[src/rtl/enemy_fire_scheduler.sv]
// Enemy return-fire scheduler: round-robin shooter selection, shared bullet-slot
// pool, per-frame bullet motion and slot clearing on hit or screen exit.
module enemy_fire_scheduler #(
  parameter int ENEMY_COUNT  = 17,
  parameter int SLOT_COUNT   = 4,
  parameter int FIRE_PERIOD  = 30,
  parameter int BULLET_SPEED = 2,
  parameter int SCREEN_H     = 480
) (
  input  logic                     clk25,
  input  logic                     rst_n,
  input  logic                     frame_tick,
  input  logic                     enable,
  input  logic [ENEMY_COUNT-1:0]   enemy_alive,
  input  logic [10*ENEMY_COUNT-1:0] enemy_x_flat,
  input  logic [10*ENEMY_COUNT-1:0] enemy_y_flat,
  input  logic [SLOT_COUNT-1:0]    slot_hit,
  output logic [10*SLOT_COUNT-1:0] ebullet_x_flat,
  output logic [10*SLOT_COUNT-1:0] ebullet_y_flat,
  output logic [SLOT_COUNT-1:0]    ebullet_active,
  output logic                     fire_pulse,
  output logic [4:0]               fire_idx
);

  localparam int CW = (FIRE_PERIOD > 1) ? $clog2(FIRE_PERIOD) : 1;
  localparam int SW = (SLOT_COUNT > 1) ? $clog2(SLOT_COUNT) : 1;
  localparam logic [CW-1:0] CD_RELOAD  = CW'(FIRE_PERIOD - 1);
  localparam logic [4:0]    LAST_IDX   = 5'(ENEMY_COUNT - 1);
  localparam logic [5:0]    SCAN_LAST  = 6'(ENEMY_COUNT - 1);
  localparam logic [10:0]   SCREEN_H11 = 11'(SCREEN_H);
  localparam logic [10:0]   SPEED11    = 11'(BULLET_SPEED);

  typedef enum logic [1:0] {IDLE, WAIT, SCAN, LAUNCH} state_t;

  state_t                       state_q, state_d;
  logic [CW-1:0]                cooldown_q, cooldown_d;
  logic [4:0]                   last_q, last_d;
  logic [4:0]                   ptr_q, ptr_d;
  logic [4:0]                   idx_q, idx_d;
  logic [5:0]                   scanned_q, scanned_d;
  logic                         pulse_q, pulse_d;
  logic [SLOT_COUNT-1:0][9:0]   x_q, x_d;
  logic [SLOT_COUNT-1:0][9:0]   y_q, y_d;
  logic [SLOT_COUNT-1:0]        act_q, act_d;

  logic [9:0]    cur_x, cur_y;
  logic          cur_alive;
  logic          any_free;
  logic [SW-1:0] free_slot;
  logic          eligible;
  logic          launch;
  logic [4:0]    ptr_next;

  // Enemy selected by the scan pointer.
  always_comb begin
    cur_x     = '0;
    cur_y     = '0;
    cur_alive = 1'b0;
    for (int unsigned i = 0; i < ENEMY_COUNT; i++) begin
      if (ptr_q == 5'(i)) begin
        cur_x     = enemy_x_flat[10*i +: 10];
        cur_y     = enemy_y_flat[10*i +: 10];
        cur_alive = enemy_alive[i];
      end
    end
  end

  always_comb begin
    any_free  = 1'b0;
    free_slot = '0;
    for (int unsigned s = 0; s < SLOT_COUNT; s++) begin
      if (!act_q[s] && !any_free) begin
        any_free  = 1'b1;
        free_slot = SW'(s);
      end
    end
  end

  assign eligible = cur_alive && any_free && (({1'b0, cur_y} + 11'd32) < SCREEN_H11);
  assign launch   = (state_q == LAUNCH) && enable && any_free;
  assign ptr_next = (ptr_q == LAST_IDX) ? '0 : ptr_q + 5'd1;

  always_comb begin
    state_d    = state_q;
    cooldown_d = cooldown_q;
    last_d     = last_q;
    ptr_d      = ptr_q;
    scanned_d  = scanned_q;
    idx_d      = idx_q;
    pulse_d    = 1'b0;
    if (state_q == IDLE) cooldown_d = CD_RELOAD;
    if (!enable) begin
      state_d = IDLE;
    end else begin
      case (state_q)
        IDLE: state_d = WAIT;
        WAIT: begin
          if (frame_tick) begin
            if (cooldown_q != '0) begin
              cooldown_d = cooldown_q - 1'b1;
            end else begin
              state_d   = SCAN;
              ptr_d     = (last_q == LAST_IDX) ? '0 : last_q + 5'd1;
              scanned_d = '0;
            end
          end
        end
        SCAN: begin
          if (eligible) begin
            state_d = LAUNCH;
          end else begin
            ptr_d     = ptr_next;
            scanned_d = scanned_q + 6'd1;
            // Full lap without a shooter: retry on the very next frame.
            if (scanned_q == SCAN_LAST) begin
              state_d    = WAIT;
              cooldown_d = '0;
            end
          end
        end
        LAUNCH: begin
          state_d = WAIT;
          if (any_free) begin
            idx_d      = ptr_q;
            last_d     = ptr_q;
            pulse_d    = 1'b1;
            cooldown_d = CD_RELOAD;
          end
        end
        default: state_d = IDLE;
      endcase
    end
  end

  // Per-slot priority: launch write, then hit, then frame motion.
  always_comb begin
    x_d   = x_q;
    y_d   = y_q;
    act_d = act_q;
    for (int unsigned s = 0; s < SLOT_COUNT; s++) begin
      if (launch && (free_slot == SW'(s))) begin
        x_d[s]   = cur_x + 10'd12;
        y_d[s]   = cur_y + 10'd32;
        act_d[s] = 1'b1;
      end else if (slot_hit[s]) begin
        act_d[s] = 1'b0;
      end else if (frame_tick && act_q[s]) begin
        if (({1'b0, y_q[s]} + SPEED11) >= SCREEN_H11) act_d[s] = 1'b0;
        else                                          y_d[s]   = y_q[s] + SPEED11[9:0];
      end
    end
  end

  always_ff @(posedge clk25 or negedge rst_n) begin
    if (!rst_n) begin
      state_q    <= IDLE;
      cooldown_q <= CD_RELOAD;
      last_q     <= LAST_IDX;
      ptr_q      <= '0;
      idx_q      <= '0;
      scanned_q  <= '0;
      pulse_q    <= 1'b0;
      x_q        <= '0;
      y_q        <= '0;
      act_q      <= '0;
    end else begin
      state_q    <= state_d;
      cooldown_q <= cooldown_d;
      last_q     <= last_d;
      ptr_q      <= ptr_d;
      idx_q      <= idx_d;
      scanned_q  <= scanned_d;
      pulse_q    <= pulse_d;
      x_q        <= x_d;
      y_q        <= y_d;
      act_q      <= act_d;
    end
  end

  assign ebullet_x_flat = x_q;
  assign ebullet_y_flat = y_q;
  assign ebullet_active = act_q;
  assign fire_pulse     = pulse_q;
  assign fire_idx       = idx_q;

endmodule
[config.mk]
export PLATFORM = asap7
export DESIGN_NAME = enemy_fire_scheduler
export DESIGN_NICKNAME = d
export VERILOG_FILES = /design/src/rtl/enemy_fire_scheduler.sv
export SDC_FILE = /design/constraint.sdc
export NUM_CORES = 1
export LEC_CHECK = 0
export ABC_AREA = 1
export BUFFER_PORTS_ARGS = -buffer_cell BUFx2_ASAP7_75t_R
export CAP_MARGIN = 20
export CORE_ASPECT_RATIO = 2
export CORE_UTILIZATION = 52
export CORNER = BC
export CTS_CLUSTER_SIZE = 20
export DETAILED_ROUTE_END_ITERATION = 6
export PLACE_DENSITY_LB_ADDON = 0.05
export REMOVE_ABC_BUFFERS = 1
export SLEW_MARGIN = 0
export SYNTH_ARGS = -nofsm -noshare
export SYNTH_HDL_FRONTEND = slang
export SYNTH_SLANG_ARGS = --single-unit
[constraint.sdc]
# times in ps, capacitances in fF
create_clock -name clk25 -period 430 [get_ports clk25]
set_input_delay 43 -clock clk25 [delete_from_list [all_inputs] [get_ports clk25]]
set_output_delay 43 -clock clk25 [all_outputs]
set_load 5 [all_outputs]
**Word level (Yosys, flattened, before mapping)**

Cells that the tools add are included.

- Flip-flop bits (word level): 113
- Output and inout bits: 90
- Input port bits: 365

- Equality and inequality tests: 38
- Magnitude comparators: 5
- Add/sub/neg operators: 15
- Reductions and logical operators: 49
- Multiplexer cells: 117

Operators with widths:

| cell | number |
|---|---|
| 10-bit two-way mux | 50 |
| 5-bit two-way mux | 12 |
| 10-bit by 2-bit adder with 11-bit output, second input constant | 4 |
| 11-bit by 9-bit >= comparator with 1-bit output, second input constant | 4 |
| 1-bit two-way mux | 41 |
| 10-bit by 2-bit adder with 10-bit output, second input constant | 4 |
| 5-bit by 4-bit equality test with 1-bit output, second input constant | 8 |
| 3-bit nonzero test | 8 |
| 5-bit by 3-bit equality test with 1-bit output, second input constant | 4 |
| 6-bit two-way mux | 3 |
| 3-bit AND reduction | 6 |
| 1-bit logical AND | 15 |
| 5-bit one-hot mux with 3 select lines | 1 |
| 2-bit two-way mux | 7 |
| 2-bit != test, second input constant | 7 |
| 6-bit one-hot mux with 2 select lines | 1 |
| 10-bit by 6-bit adder with 11-bit output, second input constant | 1 |
| 11-bit by 9-bit < comparator with 1-bit output, second input constant | 1 |
| 10-bit by 4-bit adder with 10-bit output, second input constant | 1 |
| 10-bit by 6-bit adder with 10-bit output, second input constant | 1 |
| 5-bit by 1-bit adder with 5-bit output, second input constant | 2 |
| 5-bit by 2-bit equality test with 1-bit output, second input constant | 2 |
| 5-bit equality test, second input constant | 2 |
| 5-bit one-hot mux with 2 select lines | 1 |
| other kinds (18) | 38 |

**Longest topological paths before layout**

Gate-level depths: netlist of the first run.

- Depth in word-level cells: 24
- Gate-level depth with buffers: 20
- Mapped depth without buffers: 18

**Worst setup path after synthesis of the first run**

No wires, ideal clock.

- Path kind: reg-to-reg
- Start: reg ptr_q[2]
- End: reg ptr_q[3]
- Path buffers: 2
- Setup time: 15.0 ps
- Path slack: 95.4 ps
- Cell stages (with the launch flop): 16
- Clock period less this slack: 334.6 ps
- Arrival: 319.6 ps
- Cells stage by stage: DFFASRHQNx1 INVx4 NOR2x1 INVx2 NOR2x1 BUFx2 AND2x2 OR5x1 AOI21x1 NOR2x2 NAND2x2 NOR2x2 NOR2x2 BUFx12f NAND2x2 OAI21x1

- Longest elaborated chain between the ends: 23
- Elaborated cells on any way between the ends: 61

RTL lines:

| what | RTL line | text |
|---|---|---|
| from (decl) | 38 | `logic [4:0] ptr_q, ptr_d;` |
| from (signal assigned) | 170 | `ptr_q <= ptr_d;` |
| 5-bit logical NOT | 60 | `if (ptr_q == 5'(i)) begin` |
| 10-bit two-way mux (17 in series) | 60 |  |
| 10-bit by 6-bit adder with 11-bit output | 79 | `assign eligible = cur_alive && any_free && (({1'b0, cur_y} + 11'd32) < SCREEN_H11);` |
| 11-bit by 9-bit < comparator with 1-bit output | 79 |  |
| 1-bit logical AND | 79 |  |
| 2-bit != test (no source line) | n/a |  |
| 5-bit AND reduction (no source line) | n/a |  |

Parallel ways exist; a longest one is shown, timed or not. The select of a mux whose other input is x is not followed.
A chain may end at the register's enable or synchronous reset.

**Worst setup path after layout of the first run**

- Start: reg ptr_q[0]
- End: reg scanned_q[0]

- Longest elaborated chain between the ends: 23
- Elaborated cells on any way between the ends: 57

RTL lines:

| what | RTL line | text |
|---|---|---|
| 5-bit logical NOT | 60 |  |
| 10-bit two-way mux (17 in series) | 60 |  |
| 10-bit by 6-bit adder with 11-bit output | 79 |  |
| 11-bit by 9-bit < comparator with 1-bit output | 79 |  |
| 1-bit logical AND * | 79 |  |
| 2-bit != test (no source line) * | n/a |  |
| 5-bit AND reduction (no source line) * | n/a |  |
| to (signal assigned) | 172 | `scanned_q <= scanned_d;` |
| to (decl) | 40 | `logic [5:0] scanned_q, scanned_d;` |

Every way passes the cells marked *; elsewhere a longest branch is shown, timed or not.

==> metrics, run 1 <==
Tmin final=411 ps; top-count cell post-synth=INVx1; drt drc=0; die area=359 um^2; Worst Tran Pin Value=176 ps; Crit path required time=460 ps; Post-Route WL=5.11 mm; FF-to-FF Start=ptr_q[0]$_DFFE_PN0P_; share of the synthesized area in the top cell type=28.0%; clock sink count=109; switch share=53.8%; YS warnings=1; setup repair bufs after CTS=0; DRT M2 WL=1.46 mm; drt first pass iters=4; Post-synth top flop=DFFASRHQNx1; setup_tns=0 ps; core area=279 um^2; post-route cell area=191 um^2; M3 wire len=2.53 mm; RSZ-0062 raised after global routing=false; post-synthesis sequential area ratio=28.0%; Final setup viols=0; Num CTS Buffers=9; total power=2.89 mW; Internal=1.33 mW; VDD IR max=4.14 mV; first-pass GRT wire length=7.40 mm; share of cells above drive strength 1=38.2%; Initial Util=52.9%; #FFs+latches synth=109; Cell Pwr Density=15100 nW/um^2; final antenna-violating net count=0; GRT Overall Usage=17.0%; Setup Skew=3.85 ps; CP Max Fanout=20; CTS tree=done; slack of the worst reg-to-reg path=19 ps; fraction of registers with async set/reset=100%; Reg2Reg Depth=17; Syn Inst Count=1224; final hold vios=0; wire length per cell=2.63 um; FP Rows=87; top area cells in the synthesized netlist=DFFASRHQNx1 (28%), NAND2x1 (8.0%), NOR2x1 (6.2%); # H-tree levels=3; Worst-Skew Late Latency=45 ps; Rel. slew slack=44.9%; DR vias/cell=7.11; critical path arrival=441 ps; worst setup margin=19.1 ps; # diodes=0; post-DP HPWL=4.45 mm; pre-CTS setup slack=27.4 ps; Placed Cells=1925; M4 wire length=897 um; Pleak=113 nW; MaxCap Viol Count=0; startpoint types=flip-flop; Vias=13801; post-synthesis instance area=148 um^2; Clk pin slew, worst setup/hold paths=17 ps; Bufs on Longest Clock Path=2; number of gates resized after CTS=0; largest net degree at the start of global routing=85; vias in the first global route=13131; placed cell area=187 um^2; Critical Path End Type=flip-flop; unique cell type count in the Yosys netlist=44; worst hold path class=primary input to async pin; Critical R2R Capture=scanned_q[0]$_DFFE_PN0P_; Synth area leader=DFFASRHQNx1; switching power=1.55 mW; Root Driver=BUFx8; Tcrit/Tclk final=95.6%; Die Ht=25.8 um; GPL Wtd Cong=0.649; Detailed Route Iter0 Violations=253; Slew Limit Fails=0; input/output buffers=454; top post-synthesis cells by count=INVx1 (193), NAND2x1 (135), DFFASRHQNx1 (109); Comb pwr share=71.7%; Fmax=2430 MHz; # IOs=455; total congestion overflow=0; Layout area overhead=29.2%; power share of the clock group=9.6%; # hold bufs at CTS=0; Avg Cell Area, Syn=0.121 um^2; proportion of power drawn by flip-flops and latches=18.7%; Non-Filler Instances=1941; nets@finish=2127; CP Class=flip-flop to flip-flop; status=finished clean; die width=13.9 um
-- metrics by stage --
step	utilization, %	hold WS, ps
4_1_cts	68.4	9.53
6_report	68.4	8.77
2_1_floorplan	-	17.2
3_3_place_gp	67.2	38.3
3_5_place_dp	67.2	38.7
5_1_grt	68.4	10.0
-- worst max-delay path, stage by stage (launching register included) --
cell         delay [ps]
DFFASRHQNx1          79
NOR2x2               27
NAND2x2              19
NOR2x2               39
AOI22x1              16
NAND2x1              14
OAI21x1              10
NAND3x1              12
NOR3x1               13
NAND3x1              12
AOI21x1              12
NOR2x1               14
NAND2x2              16
NAND2x2              14
NOR2x2               13
NOR2x2               41
INVx1                21
OAI21x1              12
-- placed cells by master, fill, tap and decap left out, types with 3 or more instances in the layout --
master,instances
DFFASRHQNx1,109
INVx1,193
OAI21x1,70
AO21x2,4
OAI22x1,4
AND3x1,45
NAND2x2,10
TIEHIx1,109
NAND2x1,135
XOR2x2,18
AO22x1,7
BUFx6f,3
AO21x1,95
XNOR2x2,3
OA21x2,31
BUFx2,454
INVx3,3
NOR2x1,105
NAND3x2,3
NOR2x2,9
NAND3x1,25
OR5x1,4
AND4x1,3
OA211x2,4
OR4x1,21
AO221x1,17
NOR3x1,24
OR2x2,10
AOI221x1,9
AND2x2,69
BUFx3,22
AOI22x1,19
INVx2,3
OA22x2,9
AND5x1,13
AO32x1,25
AOI21x1,58
INVx5,3
BUFx8,9
-- final cells by class --
type,instances,area (um^2)
Clock buffer,10,1.81
Tap cell,174,5.07
Multi-Input combinational cell,852,91.7
Clock inverter,6,1.55
Tie cell,109,4.77
Fill cell,1651,88.3
Inverter,202,9.11
Sequential cell,109,41.3
Timing Repair Buffer,479,35.5
-- per-layer routing --
| metal | track usage, % | share of wire [%] | vias up |
|---|---|---|---|
| M7 | 0.201 | 0.12 | - |
| M6 | 0 | 0 | 2 |
| M5 | 5.26 | 4.3 | 4 |
| M4 | 9.79 | 18 | 186 |
| M3 | 35.7 | 49 | 1243 |
| M2 | 32.1 | 29 | 7294 |
| M1 | - | - | 5072 |
-- cells by family after synthesis --
family,synth area share (%)
AO/OA/AOI/OAI,27.3
AND/OR/NAND/NOR,32.4
flip-flops,28.0
buffers and inverters,9.87
other,0.0296
XOR/XNOR,2.40
-- power by group through the flow --
stage / clock, mW / sequential, mW / combinational (mW)
after CTS: 0.277 / 0.539 / 2.06
after detailed placement: 0 / 0.547 / 2.06
final: 0.277 / 0.540 / 2.07
after global placement: 0 / 0.545 / 2.04
after floorplan: 0 / 0.536 / 1.64
after global routing: 0.289 / 0.546 / 2.14
-- how the worst max path moves through the flow --
stage / startpoint / end / slack (ps) / depth (start not counted)
floorplan: ptr_q[0]$_DFFE_PN0P_ / scanned_q[0]$_DFFE_PN0P_ / -19 / 14
global placement: ptr_q[0]$_DFFE_PN0P_ / scanned_q[0]$_DFFE_PN0P_ / 35 / 17
detailed placement: ptr_q[1]$_DFFE_PN0P_ / scanned_q[1]$_DFFE_PN0P_ / 27 / 17
CTS: ptr_q[0]$_DFFE_PN0P_ / ebullet_x_flat[39]$_DFFE_PN0P_ / 23 / 13
global route: ptr_q[0]$_DFFE_PN0P_ / scanned_q[0]$_DFFE_PN0P_ / 6 / 17
finish: ptr_q[0]$_DFFE_PN0P_ / scanned_q[0]$_DFFE_PN0P_ / 19 / 17
-- state kept, by name, indices dropped and copies added, names as in the netlist --
name	count
cooldown_q	5
ebullet_active	4
ebullet_x_flat	40
ebullet_y_flat	40
fire_idx	1
fire_pulse	1
last_q	5
ptr_q	5
scanned_q	6
state_q	2
Note: power is estimated with default switching activity, not from simulation.
==> run 2: changes to the inputs <==
--- a/config.mk
+++ b/config.mk
@@ -6,13 +6,13 @@
 export NUM_CORES = 1
 export LEC_CHECK = 0
 export ABC_AREA = 1
-export BUFFER_PORTS_ARGS = -buffer_cell BUFx2_ASAP7_75t_R
 export CAP_MARGIN = 20
 export CORE_ASPECT_RATIO = 2
-export CORE_UTILIZATION = 52
+export CORE_UTILIZATION = 57
 export CORNER = BC
 export CTS_CLUSTER_SIZE = 20
 export DETAILED_ROUTE_END_ITERATION = 6
+export DONT_BUFFER_PORTS = 1
 export PLACE_DENSITY_LB_ADDON = 0.05
 export REMOVE_ABC_BUFFERS = 1
 export SLEW_MARGIN = 0
==> run 2 against run 1 <==
Net effect:
- critical path depth down 1
- final cell count decreased by 23%
- register-to-register slack worse by 2 ps
- total power shrank 4.3%
- sequential power down 2%
- largest cell class unchanged
- largest power group unchanged
- flip-flop and latch count is the same
==> metrics, run 2 (synthesized netlist as in run 1, its figures left out) <==
register area=41.3 um^2; switch share=54.8%; Tcrit/Tclk final=95.9%; commonest non-fill, non-tap cell in the layout=INVx1; core area=254 um^2; Setup Skew=4.37 ps; input/output buffers=0; Crit path required time=460 ps; Layout area overhead=6.96%; GRT Overall Usage=17.4%; final antenna-violating net count=0; multi-input logic area=91.7 um^2; Cell Pwr Density=17500 nW/um^2; wire length per cell=3.26 um; die width=13.4 um; Worst-Skew Late Latency=45 ps; Rel. slew slack=48.3%; share of cells above drive strength 1=17.3%; worst setup margin=17.5 ps; # IOs=455; Non-Filler Instances=1487; VDD IR max=4.50 mV; Critical Path End Type=flip-flop; critical path arrival=442 ps; switching power=1.51 mW; post-DP HPWL=4.12 mm; Tmin final=413 ps; Clk pin slew, worst setup/hold paths=16 ps; largest net degree at the start of global routing=110; CP Class=flip-flop to flip-flop; nets@finish=1681; Vias=12125; drt first pass iters=4; Internal=1.25 mW; first-pass GRT wire length=6.85 mm; pre-CTS setup slack=23.8 ps; CTS tree=done; Num CTS Buffers=9; Bufs on Longest Clock Path=2; Post-Route WL=4.85 mm; Fmax=2420 MHz; CP Max Fanout=19; clock sink count=109; vias in the first global route=10990; final core utilization=62.1%; final hold vios=0; GPL Wtd Cong=0.681; drt drc=0; setup_tns=0 ps; # diodes=0; RSZ-0062 raised after global routing=false; Final setup viols=0; DR vias/cell=8.15; Slew Limit Fails=0; Detailed Route Iter0 Violations=236; Root Driver=BUFx8; MaxCap Viol Count=0; power share of the clock group=10.2%; # fillers=1491; worst hold path class=primary input to flip-flop; Worst Tran Pin Value=165 ps; Worst path slowest cell=DFFASRHQNx1; total congestion overflow=0; total power=2.76 mW; startpoint types=flip-flop; Comb pwr share=70.5%; Die Ht=24.8 um; Pleak=92.1 nW; CP cell instances=BUFx3 -> NAND3x2 -> NOR2x1 -> BUFx3 -> NAND2x1 -> NAND3x1 -> NOR3x1 -> NAND3x1 -> AOI21x1 -> NOR2x1 -> NAND2x2 -> NAND2x2 -> NOR2x2 -> NOR2x2 -> INVx1 -> OAI21x1; Placed Cells=1465; FP Rows=83; Initial Util=58.1%; proportion of power drawn by flip-flops and latches=19.2%; die area=331 um^2; status=finished clean; max incr delay on CP=72 ps; commonest non-fill, non-tap cells in the layout=INVx1 (193), NAND2x1 (135), DFFASRHQNx1 (109), TIEHIx1 (109), NOR2x1 (105); # H-tree levels=3
## run 2: stage by stage
stage / cell area [um^2] / hold slack (ps)
2_1_floorplan: 147 / 17.2
3_3_place_gp: 154 / 33.4
3_5_place_dp: 154 / 34.3
4_1_cts: 157 / 1.91
5_1_grt: 158 / 2.78
6_report: 158 / 5.12
## run 2: path summary, 6_finish.rpt
path / from / end / slack (ps) / cells past startpoint
min in group asynchronous: rst_n / ebullet_y_flat[13]$_DFFE_PN0P_ / 8 / 2
max in group asynchronous: rst_n / ebullet_x_flat[1]$_DFFE_PN0P_ / 332 / 3
setup reg to reg: ptr_q[0]$_DFFE_PN0P_ / scanned_q[1]$_DFFE_PN0P_ / 17 / 16
setup / recovery: ptr_q[0]$_DFFE_PN0P_ / scanned_q[1]$_DFFE_PN0P_ / 17 / 16
hold reg to reg: ebullet_x_flat[8]$_DFFE_PN0P_ / ebullet_x_flat[8]$_DFFE_PN0P_ / 38 / 1
hold / removal: slot_hit[2] / ebullet_active[2]$_DFFE_PN0P_ / 5 / 2
## run 2: what timing repair did
action | in CTS | in global routing
setup buffers | 0 | 2
endpoints found under the setup margin | 0 | 2
hold endpoints to repair | 111 | 9
hold buffers | 2 | 1
## run 2: critical path, delay by kind of cell (launching register included)
family	cells	cell delay (ps)
flip-flops	1	72
AO/OA/AOI/OAI	2	27
AND/OR/NAND/NOR	11	207
buffers and inverters	3	82
## run 2: cell type report
type | instances | share of cell area [%]
well taps | 166 | 3.07
clock buffers | 12 | 1.37
flip-flops and latches | 109 | 26.2
repair buffers | 33 | 2.12
clock inverters | 4 | 0.416
inverters | 202 | 5.77
tie cells | 109 | 3.02
multi-input cells | 852 | 58.1
## run 2: per-layer routing
layer | part of all wire [%] | wire (um) | track usage, %
M2 | 27 | 1290 | 31.2
M3 | 49 | 2370 | 36.3
M4 | 19 | 929 | 11.9
M5 | 5.4 | 261 | 5.88
M6 | 0 | 0 | 0
M7 | 0 | 0 | 0
## run 2: power groups by stage
| stage | registers, mW | logic, mW | clock network (mW) |
|---|---|---|---|
| 2_1_floorplan | 0.536 | 1.64 | 0 |
| 3_3_place_gp | 0.544 | 1.91 | 0 |
| 3_5_place_dp | 0.544 | 1.91 | 0 |
| 4_1_cts | 0.536 | 1.93 | 0.283 |
| 5_1_grt | 0.536 | 2.01 | 0.294 |
| 6_report | 0.531 | 1.95 | 0.283 |
==> run 3: changes to the inputs <==
--- a/config.mk
+++ b/config.mk
@@ -13,7 +13,7 @@
 export CTS_CLUSTER_SIZE = 20
 export DETAILED_ROUTE_END_ITERATION = 6
 export DONT_BUFFER_PORTS = 1
-export PLACE_DENSITY_LB_ADDON = 0.05
+export PLACE_DENSITY = 0.75
 export REMOVE_ABC_BUFFERS = 1
 export SLEW_MARGIN = 0
 export SYNTH_ARGS = -nofsm -noshare
==> run 3 against run 2 <==
Net effect:
- the flow now finishes with violations (negative hold slack)
- routed wire length about the same
- clock power is 5% lower
- global-route usage about the same
- maximum frequency shrank 1.1%
- combinational power about the same
- via count shrank 1.0%
- utilization down 0.21 points
- critical path type unchanged
- critical endpoint unchanged
==> metrics, run 3 (synthesized netlist as in run 1, its figures left out) <==
pre-CTS setup slack=24.7 ps; Vias=12002; # H-tree levels=3; FP Rows=83; Non-Filler Instances=1480; Worst-Skew Late Latency=45 ps; total power=2.72 mW; Placed Cells=1461; final hold vios=1; setup repair bufs after CTS=0; Detailed Route Iter0 Violations=287; Num CTS Buffers=9; Fmax=2400 MHz; Worst Tran Pin Value=214 ps; Final setup viols=0; # fillers=1419; die width=13.4 um; die area=331 um^2; RSZ-0062 raised after global routing=false; Cell Pwr Density=17300 nW/um^2; Clk pin slew, worst setup/hold paths=18 ps; commonest non-fill, non-tap cells in the layout=INVx1 (193), NAND2x1 (135), DFFASRHQNx1 (109), TIEHIx1 (109), NOR2x1 (105); GRT Overall Usage=17.4%; first-pass GRT wire length=6.86 mm; Pleak=91.0 nW; drt drc=0; MaxCap Viol Count=0; multi-input logic area=91.7 um^2; CP Class=flip-flop to flip-flop; # IOs=455; failing checks=negative hold slack; setup_tns=0 ps; largest net degree at the start of global routing=86; CP Max Fanout=19; status=finished, violations left; Slew Limit Fails=0; worst setup margin=12.9 ps; vias in the first global route=11114; Initial Util=58.1%; startpoint types=flip-flop; final core utilization=61.9%; total congestion overflow=0; Tmin final=417 ps; share of cells above drive strength 1=16.9%; CTS tree=done; Setup Skew=4.55 ps; # diodes=0; critical path arrival=448 ps; VDD IR max=4.32 mV; clock sink count=109; WHS=-1.88 ps; Critical Path End Type=flip-flop; Layout area overhead=6.61%; Rel. slew slack=33.1%; wire length per cell=3.28 um; input/output buffers=0; final antenna-violating net count=0; Tcrit/Tclk final=97.0%; register area=41.3 um^2; commonest non-fill, non-tap cell in the layout=INVx1; worst hold path class=primary input to async pin; Bufs on Longest Clock Path=2; DR vias/cell=8.11; Root Driver=BUFx8; nets@finish=1674; Post-Route WL=4.85 mm; Die Ht=24.8 um; core area=254 um^2; drt first pass iters=4; Crit path required time=461 ps; GPL Wtd Cong=0.715; post-DP HPWL=4.14 mm
==> run 3: cell count changes in the layout (fill, tap and decap cells not counted), sizes merged <==
cell,before,now
CKINVDC,1,4
BUF,45,35
==> run 3: what timing repair did <==
action,in CTS,in global routing
hold buffers,3,0
endpoints found under the hold margin,87,0
endpoints found under the setup margin,0,0
==> run 3: path summary, 6_finish.rpt <==
path / from / to / slack (ps) / depth (start not counted)
worst min register to register: ebullet_x_flat[8]$_DFFE_PN0P_ / ebullet_x_flat[8]$_DFFE_PN0P_ / 39 / 1
worst max register to register: ptr_q[3]$_DFFE_PN0P_ / scanned_q[1]$_DFFE_PN0P_ / 13 / 16
min in group clk25: slot_hit[2] / ebullet_active[2]$_DFFE_PN0P_ / 4 / 2
worst max-delay path: ptr_q[3]$_DFFE_PN0P_ / scanned_q[1]$_DFFE_PN0P_ / 13 / 16
worst min-delay path: rst_n / last_q[1]$_DFFE_PN0P_ / -2 / 1
max in group asynchronous: rst_n / ebullet_x_flat[17]$_DFFE_PN0P_ / 361 / 1
==> run 3: worst max-delay path, stage by stage (launching register included) <==
cell         delay [ps]
DFFASRHQNx1          71
NAND2x2              43
NOR2x2               41
AOI22x1              17
NAND2x1              15
OAI21x1              10
NAND3x1              13
NOR3x1               13
NAND3x1              12
AOI21x1              15
NOR2x1               15
NAND2x2              16
NAND2x2              15
NOR2x2               13
NOR2x2               42
INVx1                21
OAI21x1              12
==> run 3: power breakdown <==
group          total, mW  switching (mW)  internal (mW)
Sequential         0.531          0.0986          0.433
Clock              0.269           0.157          0.112
Combinational       1.92            1.26          0.663
Total               2.72            1.51           1.21
==> run 3: per-stage QoR <==
step | area (um^2) | hold WS [ps]
2_1_floorplan | 147 | 17.2
3_3_place_gp | 154 | 34.5
3_5_place_dp | 154 | 34.2
4_1_cts | 157 | 1.34
5_1_grt | 157 | 0.932
6_report | 157 | -1.88
==> run 3: cell type report <==
class                           instances  share of cell area (%)
Inverter                              202                    5.79
Clock inverter                          7                    1.03
Timing Repair Buffer                   26                    1.56
Multi-Input combinational cell        852                    58.3
Sequential cell                       109                    26.3
Tie cell                              109                    3.03
Tap cell                              166                    3.08
Clock buffer                            9                    1.00
==> run 3: per-layer routing <==
layer	GRT usage (%)	wire, um
M7	0	1
M6	0	0
M5	7.07	324
M4	11.2	902
M3	37.5	2440
M2	29.3	1190
